==> src/rtl/cfg_pkg.sv <==
// Shared definitions for the CLB configuration loader: FSM encodings and
// small elaboration-time helpers used to size counters.
package cfg_pkg;

  // Loader FSM encodings
  localparam logic [2:0] ST_IDLE  = 3'd0;
  localparam logic [2:0] ST_LOAD  = 3'd1;
  localparam logic [2:0] ST_SHIFT = 3'd2;
  localparam logic [2:0] ST_SET   = 3'd3;
  localparam logic [2:0] ST_DONE  = 3'd4;

  // Number of bitstream words consumed by one column chain.
  // A word never spans two columns, so this is a plain ceiling divide.
  function automatic int words_per_col(input int chain_len, input int word_w);
    return (chain_len + word_w - 1) / word_w;
  endfunction

  // Counter width for a value range 0..n-1, never narrower than one bit.
  function automatic int cnt_width(input int n);
    return (n > 1) ? $clog2(n) : 1;
  endfunction

endpackage

==> src/rtl/clb_cfg_loader_if.sv <==
// Bitstream word stream into the configuration loader (valid/ready).
interface clb_cfg_loader_if #(
  parameter int WORD_W = 32
);

  logic [WORD_W-1:0] cfg_data;
  logic              cfg_valid;
  logic              cfg_ready;

  // Word source side
  modport master (
    output cfg_data,
    output cfg_valid,
    input  cfg_ready
  );

  // Loader side
  modport slave (
    input  cfg_data,
    input  cfg_valid,
    output cfg_ready
  );

endinterface

==> src/rtl/cfg_word_serializer.sv <==
// Holds one captured bitstream word and walks it LSB first.
// bit_out is the bit currently presented; last_bit flags the top bit.
module cfg_word_serializer import cfg_pkg::*; #(
  parameter int WORD_W = 32
) (
  input  logic              clk,
  input  logic              rst,
  input  logic              load,
  input  logic              advance,
  input  logic [WORD_W-1:0] word_in,
  output logic              bit_out,
  output logic              last_bit
);

  localparam int IW = cnt_width(WORD_W);
  localparam logic [IW-1:0] IDX_LAST = IW'(WORD_W - 1);

  logic [WORD_W-1:0] word_reg;
  logic [IW-1:0]     bit_idx_reg;

  // Capture a new word (restarting at bit 0) or step to the next bit
  always_ff @(posedge clk) begin
    if (rst) begin
      word_reg    <= '0;
      bit_idx_reg <= '0;
    end else if (load) begin
      word_reg    <= word_in;
      bit_idx_reg <= '0;
    end else if (advance) begin
      bit_idx_reg <= bit_idx_reg + IW'(1);
    end
  end

  // Current bit and end-of-word flag
  always_comb begin
    bit_out  = word_reg[bit_idx_reg];
    last_bit = (bit_idx_reg == IDX_LAST);
  end

endmodule

==> src/rtl/clb_cfg_loader.sv <==
// Configuration front end for clb_grid. Takes bitstream words and shifts
// them column by column into the grid's per-column chains, then commits
// all columns with a single set_in pulse and reports done.
module clb_cfg_loader import cfg_pkg::*; #(
  parameter int MX        = 3,
  parameter int CHAIN_LEN = 5,
  parameter int WORD_W    = 32
) (
  input  logic                   clk,
  input  logic                   rst,
  input  logic                   start,
  clb_cfg_loader_if.slave        cfg,
  output logic [MX-1:0]          cen_in,
  output logic [MX-1:0]          shift_in,
  output logic [MX-1:0]          set_in,
  output logic                   busy,
  output logic                   done
);

  localparam int CW = cnt_width(CHAIN_LEN);
  localparam int XW = cnt_width(MX);
  localparam logic [CW-1:0] CHAIN_LAST = CW'(CHAIN_LEN - 1);
  localparam logic [XW-1:0] COL_LAST   = XW'(MX - 1);

  logic [2:0]    state_reg, state_next;
  logic [CW-1:0] chain_cnt_reg, chain_cnt_next;
  logic [XW-1:0] col_idx_reg, col_idx_next;

  logic ser_load;
  logic ser_advance;
  logic ser_bit;
  logic ser_last;
  logic col_end;
  logic col_last;

  // A word is taken only while waiting in LOAD; bits advance once per SHIFT cycle
  always_comb begin
    ser_load    = (state_reg == ST_LOAD) && cfg.cfg_valid;
    ser_advance = (state_reg == ST_SHIFT);
    col_end     = (chain_cnt_reg == CHAIN_LAST);
    col_last    = (col_idx_reg == COL_LAST);
  end

  cfg_word_serializer #(
    .WORD_W (WORD_W)
  ) u_ser (
    .clk      (clk),
    .rst      (rst),
    .load     (ser_load),
    .advance  (ser_advance),
    .word_in  (cfg.cfg_data),
    .bit_out  (ser_bit),
    .last_bit (ser_last)
  );

  // Next-state logic; column end wins over word end so leftover word bits are dropped
  always_comb begin
    state_next     = state_reg;
    chain_cnt_next = chain_cnt_reg;
    col_idx_next   = col_idx_reg;
    case (state_reg)
      ST_IDLE, ST_DONE: begin
        if (start) begin
          state_next     = ST_LOAD;
          chain_cnt_next = '0;
          col_idx_next   = '0;
        end
      end
      ST_LOAD: begin
        if (cfg.cfg_valid) begin
          state_next = ST_SHIFT;
        end
      end
      ST_SHIFT: begin
        chain_cnt_next = chain_cnt_reg + CW'(1);
        if (col_end) begin
          chain_cnt_next = '0;
          if (col_last) begin
            state_next = ST_SET;
          end else begin
            col_idx_next = col_idx_reg + XW'(1);
            state_next   = ST_LOAD;
          end
        end else if (ser_last) begin
          state_next = ST_LOAD;
        end
      end
      ST_SET: begin
        state_next = ST_DONE;
      end
      default: begin
        state_next = ST_IDLE;
      end
    endcase
  end

  // State and counter registers; reset abandons any load in progress
  always_ff @(posedge clk) begin
    if (rst) begin
      state_reg     <= ST_IDLE;
      chain_cnt_reg <= '0;
      col_idx_reg   <= '0;
    end else begin
      state_reg     <= state_next;
      chain_cnt_reg <= chain_cnt_next;
      col_idx_reg   <= col_idx_next;
    end
  end

  // Output decode straight from state so every output is 0 in IDLE
  always_comb begin
    cfg.cfg_ready = (state_reg == ST_LOAD);
    cen_in        = '0;
    shift_in      = '0;
    set_in        = '0;
    if (state_reg == ST_SHIFT) begin
      cen_in = MX'(1) << col_idx_reg;
      if (ser_bit) begin
        shift_in = MX'(1) << col_idx_reg;
      end
    end
    if (state_reg == ST_SET) begin
      set_in = '1;
    end
    busy = (state_reg == ST_LOAD) || (state_reg == ST_SHIFT) || (state_reg == ST_SET);
    done = (state_reg == ST_DONE);
  end

endmodule
==> src/flat_wrapper.sv <==
// flat-port wrapper written by rule: the top's interface ports become plain ports
module clb_cfg_loader_flat import cfg_pkg::*;
#(
  parameter int MX        = 3,
  parameter int CHAIN_LEN = 5,
  parameter int WORD_W    = 32
)
  (clk, rst, start, cen_in, shift_in, set_in, busy, done, cfg_cfg_data, cfg_cfg_valid, cfg_cfg_ready);
  clb_cfg_loader_if #(.WORD_W(WORD_W)) cfg_i ();
  input  logic clk;
  input  logic rst;
  input  logic start;
  output logic [MX-1:0] cen_in;
  output logic [MX-1:0] shift_in;
  output logic [MX-1:0] set_in;
  output logic busy;
  output logic done;
  input wire logic [$bits(cfg_i.cfg_data)-1:0] cfg_cfg_data;
  input wire logic [$bits(cfg_i.cfg_valid)-1:0] cfg_cfg_valid;
  output wire logic [$bits(cfg_i.cfg_ready)-1:0] cfg_cfg_ready;
  assign cfg_i.cfg_data = cfg_cfg_data;
  assign cfg_i.cfg_valid = cfg_cfg_valid;
  assign cfg_cfg_ready = cfg_i.cfg_ready;
  clb_cfg_loader #(.MX(MX), .CHAIN_LEN(CHAIN_LEN), .WORD_W(WORD_W)) u_core (.clk(clk), .rst(rst), .start(start), .cfg(cfg_i), .cen_in(cen_in), .shift_in(shift_in), .set_in(set_in), .busy(busy), .done(done));
endmodule
==> config.mk <==
export PLATFORM = ihp-sg13g2
export DESIGN_NAME = clb_cfg_loader_flat
export DESIGN_NICKNAME = d
export VERILOG_FILES = /design/src/rtl/cfg_pkg.sv /design/src/rtl/clb_cfg_loader_if.sv /design/src/rtl/cfg_word_serializer.sv /design/src/rtl/clb_cfg_loader.sv /design/src/flat_wrapper.sv
export SDC_FILE = /design/constraint.sdc
export NUM_CORES = 1
export LEC_CHECK = 0
export BUFFER_PORTS_ARGS = -buffer_cell sg13g2_buf_4
export CORE_UTILIZATION = 50
export CTS_CLUSTER_DIAMETER = 80
export CTS_CLUSTER_SIZE = 6
export DETAILED_ROUTE_END_ITERATION = 6
export PLACE_DENSITY_LB_ADDON = 0.15
export SYNTH_ARGS = -nofsm -noshare
export SYNTH_HDL_FRONTEND = slang
export SYNTH_SLANG_ARGS = --single-unit
==> constraint.sdc <==
create_clock -name clk -period 1.25 [get_ports clk]
set_input_delay 0.0625 -clock clk [delete_from_list [all_inputs] [get_ports clk]]
set_output_delay 0.0625 -clock clk [all_outputs]
set_load 0.02 [all_outputs]
Word level (Yosys, flattened, before mapping)
Index checks and enable logic that the tools add are counted.
W data, S select, Z words.

word-level totals
  register bits = 45
  output and inout bits = 12
  input port bits = 36
  logic and storage cells = 51

operators by class
  muxes and demuxes = 19
  reduce and logical (&&, ||, !) cells = 10
  add/subtract/negate cells = 3
  $lt $le $gt $ge = 1
  equal/unequal tests = 12
  shift-type cells = 1

operators by type and width
  kind                   count
  $mux W3                10
  $pmux W3 S4            1
  $mux W2                4
  $ne A2 B2 Y1 const B   4
  $eq A3 B2 Y1 const B   2
  $eq A3 B3 Y1 const B   2
  $lt A5 B6 Y1 const B   1
  $pmux W3 S2            1
  $add A5 B1 Y5 const B  1
  $bmux W1 S5            1
  $eq A5 B5 Y1 const B   1
  $pmux W2 S2            1
  $reduce_and A4 Y1      1
  $reduce_or A2 Y1       2
  $add A3 B1 Y3 const B  1
  $eq A3 B1 Y1 const B   1
  $logic_not A3 Y1       1
  $ne A3 B3 Y1 const B   1
  $reduce_and A3 Y1      1
  $shl A1 B2 Y3 const A  1
  $add A2 B1 Y2 const B  1
  $eq A2 B2 Y1 const B   1
  $logic_or A1 B1 Y1     2
  $reduce_and A2 Y1      1
  3 further kinds        3

Depth between registers and ports, before layout
Gate-level depths: netlist (run 1).

  depth after elaboration = 4
  depth in mapped cells = 8
  mapped depth without buffers = 5

Cells and area by module
Synthesis (run 1) repeated with hierarchy kept, for this count alone.

second synthesis, totals
  cells, all modules = 285
  area total of the unflattened synthesis = 4584.9 µm²

modules (own cells, without submodules)
  module               sequential area each (µm²)  instances  area an instance (µm²)  cells an instance
  cfg_word_serializer  1812.6                      1          3594.3                  211
  clb_cfg_loader       391.9                       1          990.6                   74

Least setup slack after synthesis (run 1)
OpenSTA, ideal clock, no wires.

  path type = register -> register
  from = register u_core.state_reg[1]
  to = register u_core.col_idx_reg[0]
  stages on the path, launching flop included = 7
  setup time = 0.125 ns
  slack = 0.108 ns
  arrival = 1.017 ns
  clock period less this slack = 1.142 ns
  path through = dfrbpq_1 > inv_2 > or3_1 > buf_4 > nor3_1 > mux2_1 > nor2b_1

between the ends
  longest elaborated chain between the ends = 4

RTL lines
  element                                                              RTL line               RTL
  start: declaration                                                   clb_cfg_loader.sv:25   logic [2:0] state_reg, state_next;
  start signal: assignment                                             clb_cfg_loader.sv:104  state_reg <= state_next;
  $eq A3 B3 Y1 / $logic_not A3 Y1 (equally long branches)              clb_cfg_loader.sv:61   case (state_reg)
  $reduce_or A2 Y1                                                     clb_cfg_loader.sv:61
  $ne A2 B2 Y1 (no line) / $reduce_bool A2 Y1 (equally long branches)  n/a
  $reduce_and A4 Y1 (no line)                                          n/a
  end signal: assignment                                               clb_cfg_loader.sv:106  col_idx_reg <= col_idx_next;
  end: declaration                                                     clb_cfg_loader.sv:27   logic [XW-1:0] col_idx_reg, col_idx_next;

Several ways; a longest one is shown, not always the timed one.
A chain may end at the register's enable or synchronous reset.

Worst setup path in the final report (run 1)
  from = register u_core.u_ser.bit_idx_reg[2]
  to = output port shift_in[2]

between the ends
  longest elaborated chain between the ends = 4

RTL lines
  element                        RTL line                   RTL
  start: declaration             cfg_word_serializer.sv:19  logic [IW-1:0] bit_idx_reg;
  start signal: assignment       cfg_word_serializer.sv:30  bit_idx_reg <= bit_idx_reg + IW'(1);
  $bmux W1 S5                    cfg_word_serializer.sv:36  bit_out = word_reg[bit_idx_reg];
  $mux W1 (implied by the code)  cfg_word_serializer.sv:36
  $mux W3                        clb_cfg_loader.sv:118      if (ser_bit) begin
  $mux W3                        clb_cfg_loader.sv:116      if (state_reg == ST_SHIFT) begin
  end: declaration               flat_wrapper.sv:14         output logic [MX-1:0] shift_in;

Every way passes these cells. The select of a mux whose other input is x is not followed.

==> impl_metrics.tcl, run 1 <==
set metrics [dict create \
    sequentialPowerShare 0.670 \
    cap_violations 0 \
    critPathSlowestCell "dfrbpq_2" \
    viasPerCell 5.166 \
    pin_count 48 \
    clock_path_buffers 2 \
    grt_pass1_wl_um 13850 \
    finalSetupTns_ps -448.0 \
    regToRegSetupSlack_ps 100 \
    combPwrFrac 0.143 \
    violations "negative setup slack" \
    path_depth 7 \
    r2r-end "u_core.u_ser.word_reg[25]$_SDFFE_PP0P_" \
    synth_ff_type "dfrbpq_1" \
    synth_common_cells "nand2_1, dfrbpq_1, a21oi_1" \
    min_period_over_period 1.125 \
    p_leak_nw 217.0 \
    switching_share 0.1766 \
    synth_top_area_share 0.4724 \
    finalCriticalPeriod_ps 1406 \
    status "complete, but fails checks" \
    holdWs_ps 12.25 \
    ys_seq_area_frac 0.4724 \
    gp_congestion 0.4732 \
    cp-startpoint "u_core.u_ser.bit_idx_reg[2]$_SDFFE_PP0P_" \
    slew_violations 0 \
    area_growth_pct 36.63 \
    synth_seq_cells 45 \
    crit_chain "buf_8 > mux2_2 > mux4_1 > and3_1 > nor4_2 > nor2b_1 > buf_4" \
    ir_worst_vdd_v 0.004510 \
    synth.avg_cell_area_um2 16.79 \
    fin_nets 462 \
    relSlewSlack 0.9221 \
    cts_tree "done" \
    finalSetupViolCount 3 \
    p_total_w 0.003099 \
    drv_fanout 0 \
    grt_overflow 0 \
    netlist_instances 278 \
    yosysTopAreaCell "dfrbpq_1" \
    finalHoldViolCount 0 \
    hp-class "input pin to flip-flop" \
    numPortBuffers 47 \
    cts_max_level 3 \
    synth_warnings 1 \
    hpwl_um 6576 \
    die_w_um 131.6 \
    cp.required_ps 1190 \
    fmax_mhz 711.1 \
    row_count 25 \
    power_per_cell_area_nw_per_um2 486.1 \
    drc 0 \
    worstMarginPinSlew_ps 195.4 \
    clkPwrFrac 0.187 \
    vias 2206 \
    routed_wire_length_per_instance_um 19.97 \
    rsz0062_at_grt "yes" \
    drive_gt1_frac 0.2272 \
    die_area_um2 17320 \
    initial_core_util 0.5144 \
    cts.sinks 45 \
    path_class "flip-flop to primary output" \
    grt_max_degree 9 \
    power.switching_w 0.0005472 \
    insertion_delay_ps 230 \
    largest_reg_flops 32 \
    drt-initial-drc-count 133 \
    cp_num_buf_inv 2 \
    track_usage 0.06998 \
    synth.most_common_cell "nand2_1" \
    mappedNetlistArea_um2 4667 \
    synth_area_leaders "dfrbpq_1, nand2_1, a21oi_1" \
    post-place-ws_ps 3.914 \
    reg2regPathDepth 7 \
    startpoint_type "flip-flop" \
    crit_fanout 3 \
    root_buffer "buf_4" \
    die_h_um 131.6 \
    postRouteWirelength_um 8526 \
    cpPeakStageDelay_ps 220 \
    ant_nets 0 \
    clkTransAtPathRegs_ps 40 \
    crit_arrival_ps 1340 \
    diodes 0 \
    synth_cell_type_count 40 \
    antenna_found_initial 0 \
    first_pass_iters 4 \
    numCtsBuffers 9 \
    worst_clock_skew_ps 3.988 \
    fp.coreArea_um2 9072 \
    power.internal_w 0.002552 \
    worstReg2RegStart "u_core.state_reg[0]$_SDFFE_PP0P_" \
    cp_top_family "multiplexers" \
    end_kind "primary output" \
    grt_pass1_vias 2292 \
    setup_ws_ps -156.3 \
    nWellTaps 0 \
    endpoint "shift_in[2]" \
]
## metrics by stage
stage	cell area [um2]	cells	utilization
floorplan	4986	322	-
global placement	5583	381	0.6154
detailed placement	5583	381	0.6154
CTS	6294	423	0.6938
global route	6376	427	0.7028
finish	6376	427	0.7028
## power by group through the flow
| stage | Combinational (W) | Sequential (W) | Clock, W |
|---|---|---|---|
| 2_1_floorplan | 0.000273 | 0.00208 | 0 |
| 3_3_place_gp | 0.000363 | 0.00210 | 0 |
| 3_5_place_dp | 0.000370 | 0.00210 | 0 |
| 4_1_cts | 0.000433 | 0.00207 | 0.000606 |
| 5_1_grt | 0.000486 | 0.00208 | 0.000646 |
| 6_report | 0.000445 | 0.00208 | 0.000580 |
## logic make-up (layout without fill, tap and decap cells)
logic type,Yosys count,count (layout),synth area share
AND/OR/NAND/NOR,129,129,0.2360
buffers and inverters,26,131,0.08748
flip-flops,45,45,0.4724
multiplexers,18,18,0.07698
AO/OA/AOI/OAI,54,54,0.1100
XOR/XNOR,5,5,0.01555
other,1,45,0.001555
## how the worst min path moves through the flow
stage,endpoint,slack [ps],depth (start not counted),startpoint
after floorplan,u_core.u_ser.word_reg[0]$_SDFFE_PP0P_,160,2,cfg_cfg_data[0]
after global placement,u_core.u_ser.word_reg[0]$_SDFFE_PP0P_,220,3,cfg_cfg_data[0]
after detailed placement,u_core.u_ser.word_reg[0]$_SDFFE_PP0P_,230,3,cfg_cfg_data[0]
after CTS,u_core.u_ser.word_reg[5]$_SDFFE_PP0P_,0.07,3,cfg_cfg_data[5]
after global routing,u_core.u_ser.word_reg[21]$_SDFFE_PP0P_,3,3,cfg_cfg_data[21]
final,u_core.u_ser.word_reg[21]$_SDFFE_PP0P_,10,3,cfg_cfg_data[21]
## layout by cell type, fill, tap and decap left out, types with 10 or more instances in the layout
cell type      count
a21oi_1           37
mux2_1            10
nor2_1            15
dfrbpq_1          41
tiehi             45
buf_1             27
buf_4             56
dlygate4sd3_1     31
nand2_1           60
o21ai_1           11
## repair_timing
action / CTS / global route
setup buffers: 2 / 1
setup endpoints to repair: 3 / 17
pin swaps: 1 / 1
hold buffers: 28 / 3
gates resized for setup: 15 / 4
endpoints found under the hold margin: 28 / 3
## cell type report
type / instances / area [um2]
Clock buffer: 9 / 130.6
Clock inverter: 3 / 16.33
Fill cell: 421 / 2696
Inverter: 5 / 29.03
Multi-Input combinational cell: 206 / 2108
Sequential cell: 45 / 2212
Tie cell: 45 / 326.6
Timing Repair Buffer: 114 / 1553
## tightest hold or removal path: stages
cell	delay, ps
buf_4	50
nand2_1	40
a21oi_1	50
## per-layer routing
metal / vias to the layer above / track usage / share of wire / wire (um)
Metal1: 1224 / - / - / -
Metal2: 953 / 0.1973 / 0.62 / 5256
Metal3: 29 / 0.09614 / 0.37 / 3167
Metal4: 0 / 0 / 0.012 / 102
Metal5: - / 0 / 0 / 0
Power figures use the tool's default switching activity.
==> run 2, diff against run 1 <==
--- a/config.mk
+++ b/config.mk
@@ -6,6 +6,7 @@
 export NUM_CORES = 1
 export LEC_CHECK = 0
 export BUFFER_PORTS_ARGS = -buffer_cell sg13g2_buf_4
+export CORE_ASPECT_RATIO = 0.75
 export CORE_UTILIZATION = 50
 export CTS_CLUSTER_DIAMETER = 80
 export CTS_CLUSTER_SIZE = 6
==> impl_metrics.tcl, run 2 (synthesis gave the netlist of run 1 again) <==
set metrics [dict create \
    rsz0062_at_grt "yes" \
    hold_end "u_core.state_reg[2]$_SDFFE_PP0P_" \
    crit_arrival_ps 1350 \
    wl_metal4_um 165 \
    startpoint_type "flip-flop" \
    post-place-ws_ps 9.339 \
    regToRegSetupSlack_ps 120 \
    vias 2201 \
    drt-initial-drc-count 102 \
    ant_nets 0 \
    numPortBuffers 47 \
    finalSetupViolCount 3 \
    grt_pass1_vias 2394 \
    worstMarginPinSlew_ps 190.6 \
    viasPerCell 5.155 \
    area_growth_pct 35.46 \
    numCtsBuffers 9 \
    finalCriticalPeriod_ps 1412 \
    fmax_mhz 708.3 \
    reg2regPathDepth 7 \
    gp_congestion 0.4791 \
    holdWs_ps 55.12 \
    finalHoldViolCount 0 \
    min_period_over_period 1.130 \
    final_cell_mix "nand2_1, buf_4, tiehi, dfrbpq_1, a21oi_1" \
    initial_core_util 0.5302 \
    nWellTaps 0 \
    sequentialPowerShare 0.665 \
    p_leak_nw 201.9 \
    whs_path_depth 3 \
    switching_share 0.1788 \
    relSlewSlack 0.9240 \
    setup_ws_ps -161.9 \
    power_per_cell_area_nw_per_um2 491.6 \
    cts_tree "done" \
    routed_wire_length_per_instance_um 20.32 \
    root_buffer "buf_4" \
    grt_max_degree 9 \
    row_count 21 \
    clkPwrFrac 0.191 \
    power.switching_w 0.0005557 \
    cap_violations 0 \
    r2r-end "u_core.state_reg[1]$_SDFFE_PP0P_" \
    clkTransAtPathRegs_ps 40 \
    min-delay-start "start" \
    largest_reg_flops 32 \
    end_kind "primary output" \
    cts.sinks 45 \
    fill_cells 398 \
    pin_count 48 \
    postRouteWirelength_um 8675 \
    die_area_um2 17390 \
    fin_nets 462 \
    slew_violations 0 \
    path_class "flip-flop to primary output" \
    diodes 0 \
    multi_input_area_um2 2072 \
    clock_path_buffers 2 \
    die_h_um 118.7 \
    drc 0 \
    insertion_delay_ps 240 \
    metal3RoutedLength_um 3857 \
    grt_pass1_wl_um 13930 \
    grt_overflow 0 \
    antenna_found_initial 0 \
    hp-class "input pin to flip-flop" \
    track_usage 0.07114 \
    ir_worst_vdd_v 0.006127 \
    final_common_cell "nand2_1" \
    crit_fanout 7 \
    fp.coreArea_um2 8802 \
    cp.required_ps 1190 \
    die_w_um 146.6 \
    cts_max_level 3 \
    drive_gt1_frac 0.2108 \
    seqCellArea_um2 2208 \
    top_layer "Metal4" \
    status "complete, but fails checks" \
    wl_metal2_um 4652 \
    hpwl_um 6446 \
    worstReg2RegStart "u_core.u_ser.bit_idx_reg[2]$_SDFFE_PP0P_" \
    drv_fanout 0 \
    power.internal_w 0.002551 \
    first_pass_iters 4 \
    combPwrFrac 0.144 \
    worst_clock_skew_ps 4.885 \
    violations "negative setup slack" \
]
[run 2: cell count changes in the layout (fill, tap and decap cells not counted), moves of 2 or more]
| cell | change |
|---|---|
| nor4_1 | +2 |
| buf_4 | +2 |
| buf_8 | -3 |
| nor4_2 | -2 |
| dfrbpq_1 | +2 |
| buf_1 | -2 |
| dlygate4sd3_1 | +2 |
| dfrbpq_2 | -2 |
[run 2: what timing repair did]
action                                  4_1_cts  5_1_grt
hold endpoints to repair                     32        2
gates cloned                                  0        0
hold buffers                                 31        2
resized for setup                             3        5
setup buffers                                 0        4
endpoints found under the setup margin        3       11
pin swaps                                     1        4
[run 2: worst max-delay path by stage]
| stage | startpoint | to | slack, ps |
|---|---|---|---|
| final | u_core.u_ser.bit_idx_reg[2]$_SDFFE_PP0P_ | shift_in[0] | -160 |
| after global routing | u_core.u_ser.bit_idx_reg[2]$_SDFFE_PP0P_ | shift_in[0] | -270 |
| after CTS | u_core.u_ser.bit_idx_reg[2]$_SDFFE_PP0P_ | shift_in[1] | -180 |
| after detailed placement | u_core.u_ser.bit_idx_reg[2]$_SDFFE_PP0P_ | shift_in[1] | 9 |
| after global placement | u_core.u_ser.bit_idx_reg[2]$_SDFFE_PP0P_ | shift_in[0] | 50 |
| after floorplan | u_core.state_reg[1]$_SDFFE_PP0P_ | u_core.col_idx_reg[0]$_SDFFE_PP0P_ | 110 |
[run 2: routing by layer]
metal   up-vias  GRT usage
Metal5        -          0
Metal2      946     0.1738
Metal3       33     0.1177
Metal1     1222          -
Metal4        0          0
[run 2: through the flow]
step / std cells / util / cell area [um2] / setup TNS [ps] / power [W]
global placement: 378 / 0.6318 / 5561 / 0 / 0.002459
finish: 427 / 0.7182 / 6321 / -478.4 / 0.003107
detailed placement: 378 / 0.6318 / 5561 / 0 / 0.002462
CTS: 421 / 0.7079 / 6231 / -545.5 / 0.003109
floorplan: 322 / - / 4986 / 0 / 0.002350
global route: 427 / 0.7182 / 6321 / -814.0 / 0.003237
[run 2: final cells by class]
class,instances,area share
clock inverter,3,0.002583
clock buffer,9,0.02067
sequential,45,0.3493
tie,45,0.05166
inverter,5,0.004592
timing repair buffer,114,0.2434
multi-input combinational,206,0.3278
[run 2: worst max-delay path, stage by stage, from the launching register on]
cell and delay, ps:
dfrbpq_2 250, mux2_2 210, mux4_1 200, and3_1 100, nor4_2 200, nor2b_1 70, buf_4 90
[run 2: power groups by stage]
stage	combinational, W	sequential [W]	clock (W)
final	0.000446	0.00207	0.000594
after CTS	0.000433	0.00207	0.000610
after floorplan	0.000273	0.00208	0
after global routing	0.000488	0.00207	0.000679
after global placement	0.000366	0.00209	0
after detailed placement	0.000370	0.00209	0
==> run 3, diff against run 2 <==
--- a/config.mk
+++ b/config.mk
@@ -11,7 +11,8 @@
 export CTS_CLUSTER_DIAMETER = 80
 export CTS_CLUSTER_SIZE = 6
 export DETAILED_ROUTE_END_ITERATION = 6
-export PLACE_DENSITY_LB_ADDON = 0.15
+export PLACE_DENSITY = 0.81
 export SYNTH_ARGS = -nofsm -noshare
 export SYNTH_HDL_FRONTEND = slang
+export SYNTH_HIERARCHICAL = 1
 export SYNTH_SLANG_ARGS = --single-unit
==> impl_metrics.tcl, run 3 <==
set metrics [dict create \
    finalHoldViolCount 0 \
    ant_nets 0 \
    grt_pass1_wl_um 13920 \
    first_pass_iters 5 \
    grt_overflow 0 \
    min-delay-start "cfg_cfg_data[3]" \
    wl_metal4_um 207 \
    finalSetupViolCount 3 \
    place_area_um2 5614 \
    synth-xor-area-share 0.01900 \
    grt_pass1_vias 2324 \
    rsz0062_at_grt "yes" \
    fin_cells 429 \
    fmax_mhz 706.7 \
    final_cell_mix "buf_4, tiehi, a21oi_1, dfrbpq_1, nand2_1" \
    p_leak_nw 198.7 \
    mappedNetlistArea_um2 4585 \
    synth.most_common_cell "dfrbpq_1" \
    worst_clock_skew_ps 5.000 \
    finalCriticalPeriod_ps 1415 \
    post-place-ws_ps 8.301 \
    whs_path_depth 3 \
    fp.coreArea_um2 8725 \
    cpPeakStageDelay_ps 240 \
    routed_wire_length_per_instance_um 21.14 \
    status "complete, but fails checks" \
    viasPerCell 5.277 \
    grt_max_degree 9 \
    crit_arrival_ps 1350 \
    synth_top_area_share 0.4808 \
    violations "negative setup slack" \
    postRouteWirelength_um 9069 \
    synth_cell_type_count 32 \
    hpwl_um 6724 \
    relSlewSlack 0.9301 \
    synth_ff_type "dfrbpq_1" \
    holdWs_ps 11.15 \
    synth_comb_area_leader "simple AND/OR/NAND/NOR gates" \
    synth.avg_cell_area_um2 16.09 \
    worstReg2RegStart "u_core/state_reg[0]$_SDFFE_PP0P_" \
    synth_simple_gate_area_share 0.2608 \
    pin_count 48 \
    numCtsBuffers 9 \
    antenna_found_initial 0 \
    hold_end "u_core/u_ser/word_reg[3]$_SDFFE_PP0P_" \
    finalSetupTns_ps -479.5 \
    die_h_um 117.9 \
    fill_cells 384 \
    end_kind "primary output" \
    yosys-mux-area-fraction 0.06886 \
    worstMarginPinSlew_ps 175.3 \
    drc 0 \
    setup_ws_ps -164.9 \
    numPortBuffers 47 \
    area_growth_pct 37.24 \
    cts_tree "done" \
    die_w_um 145.6 \
    synth_warnings 5 \
    final_common_cell "buf_4" \
    regToRegSetupSlack_ps 90 \
    startpoint_type "flip-flop" \
    crit_fanout 5 \
    largest_reg_flops 32 \
    ys_seq_area_frac 0.4808 \
    insertion_delay_ps 230 \
    hp-class "input pin to flip-flop" \
    r2r-end "u_core/u_ser/word_reg[4]$_SDFFE_PP0P_" \
    stdcell_area_um2 6292 \
    initial_core_util 0.5255 \
    die_area_um2 17170 \
    synth_area_leaders "dfrbpq_1, a21oi_1, nand2b_1" \
    crit_chain "buf_2 > mux2_1 > o21ai_1 > nor4_2 > or4_1 > and2_1 > buf_4" \
    fin_nets 464 \
    reg2regPathDepth 7 \
    root_buffer "buf_4" \
    cp.required_ps 1190 \
    clkTransAtPathRegs_ps 50 \
    wl_metal2_um 5123 \
    critPathSlowestCell "or4_1" \
    gp_congestion 0.4902 \
    drt-initial-drc-count 119 \
    synth_seq_cells 45 \
    metal3RoutedLength_um 3725 \
    path_class "flip-flop to primary output" \
    drive_gt1_frac 0.1981 \
    cap_violations 0 \
    synth_compound_area_frac 0.1084 \
    vias 2264 \
    power_per_cell_area_nw_per_um2 517.1 \
    min_period_over_period 1.132 \
    track_usage 0.07221 \
    row_count 21 \
    ir_worst_vdd_v 0.006080 \
    cts.sinks 45 \
    yosysTopAreaCell "dfrbpq_1" \
    cts_max_level 3 \
    slew_violations 0 \
    nWellTaps 0 \
    clock_path_buffers 2 \
    netlist_instances 285 \
    diodes 0 \
    synth_common_cells "dfrbpq_1, a21oi_1, nand2_1" \
    dp.cells 387 \
    drv_fanout 0 \
]
==> run 3: cell types whose count changed in the layout (fill, tap and decap cells not counted), sizes merged, moves of 3 or more <==
cell and delta:
and2 +6, a21oi +3, nand2 -29, nand2b +31, nor2b -4, dlygate4sd3 -5
==> run 3: worst max path at each step <==
stage	cells after the start	slack, ps	from	to
finish	7	-160	u_core/u_ser/bit_idx_reg[2]$_SDFFE_PP0P_	shift_in[0]
global placement	7	60	u_core/state_reg[0]$_SDFFE_PP0P_	u_core/u_ser/word_reg[2]$_SDFFE_PP0P_
global route	7	-250	u_core/u_ser/bit_idx_reg[2]$_SDFFE_PP0P_	shift_in[0]
detailed placement	7	8	u_core/state_reg[0]$_SDFFE_PP0P_	u_core/u_ser/word_reg[4]$_SDFFE_PP0P_
floorplan	8	80	u_core/state_reg[0]$_SDFFE_PP0P_	u_core/u_ser/word_reg[10]$_SDFFE_PP0P_
CTS	7	-160	u_core/u_ser/bit_idx_reg[2]$_SDFFE_PP0P_	shift_in[0]
==> run 3: routing by layer <==
layer,share of wire,vias to the layer above,GRT usage
Metal3,0.41,39,0.1069
Metal4,0.023,4,0
Metal2,0.56,984,0.1936
Metal1,-,1237,-
Metal5,0.0013,-,0
==> run 3: what timing repair did <==
item	CTS	global route
hold buffers	17	11
resized for setup	7	7
setup buffers	0	2
setup endpoints to repair	4	17
endpoints found under the hold margin	19	11
pin swaps	1	3
==> run 3: cell families after synthesis <==
| family | Yosys count |
|---|---|
| simple gates | 135 |
| other cells | 2 |
| compound gates | 54 |
| flops | 45 |
| mux | 17 |
| buf+inv | 26 |
| xor+xnor | 6 |
==> run 3: critical path, delay by kind of cell (launching register included) <==
kind	cells	cell delay [ps]
AO/OA/AOI/OAI	1	120
multiplexers	1	170
buffers and inverters	2	190
flip-flops	1	220
AND/OR/NAND/NOR	3	400
==> run 3: power breakdown <==
part	switching [W]	internal (W)	total, W
registers	0.0000435	0.00206	0.00211
clock network	0.000318	0.000272	0.000589
logic	0.000253	0.000303	0.000556
total	0.000614	0.00264	0.00325
==> run 3: through the flow <==
| step | utilization | power [W] |
|---|---|---|
| 3_5_place_dp | 0.6434 | 0.002610 |
| 2_1_floorplan | - | 0.002420 |
| 5_1_grt | 0.7211 | 0.003379 |
| 4_1_cts | 0.6956 | 0.003230 |
| 6_report | 0.7211 | 0.003254 |
| 3_3_place_gp | 0.6434 | 0.002599 |
==> run 3: final cells by class <==
class	instances	area [um2]	share of cell area
Timing Repair Buffer	109	1450	0.2304
Sequential cell	45	2212	0.3515
Tie cell	45	326.6	0.05190
Clock buffer	9	130.6	0.02076
Multi-Input combinational cell	212	2125	0.3377
Inverter	6	32.66	0.005190
Clock inverter	3	16.33	0.002595
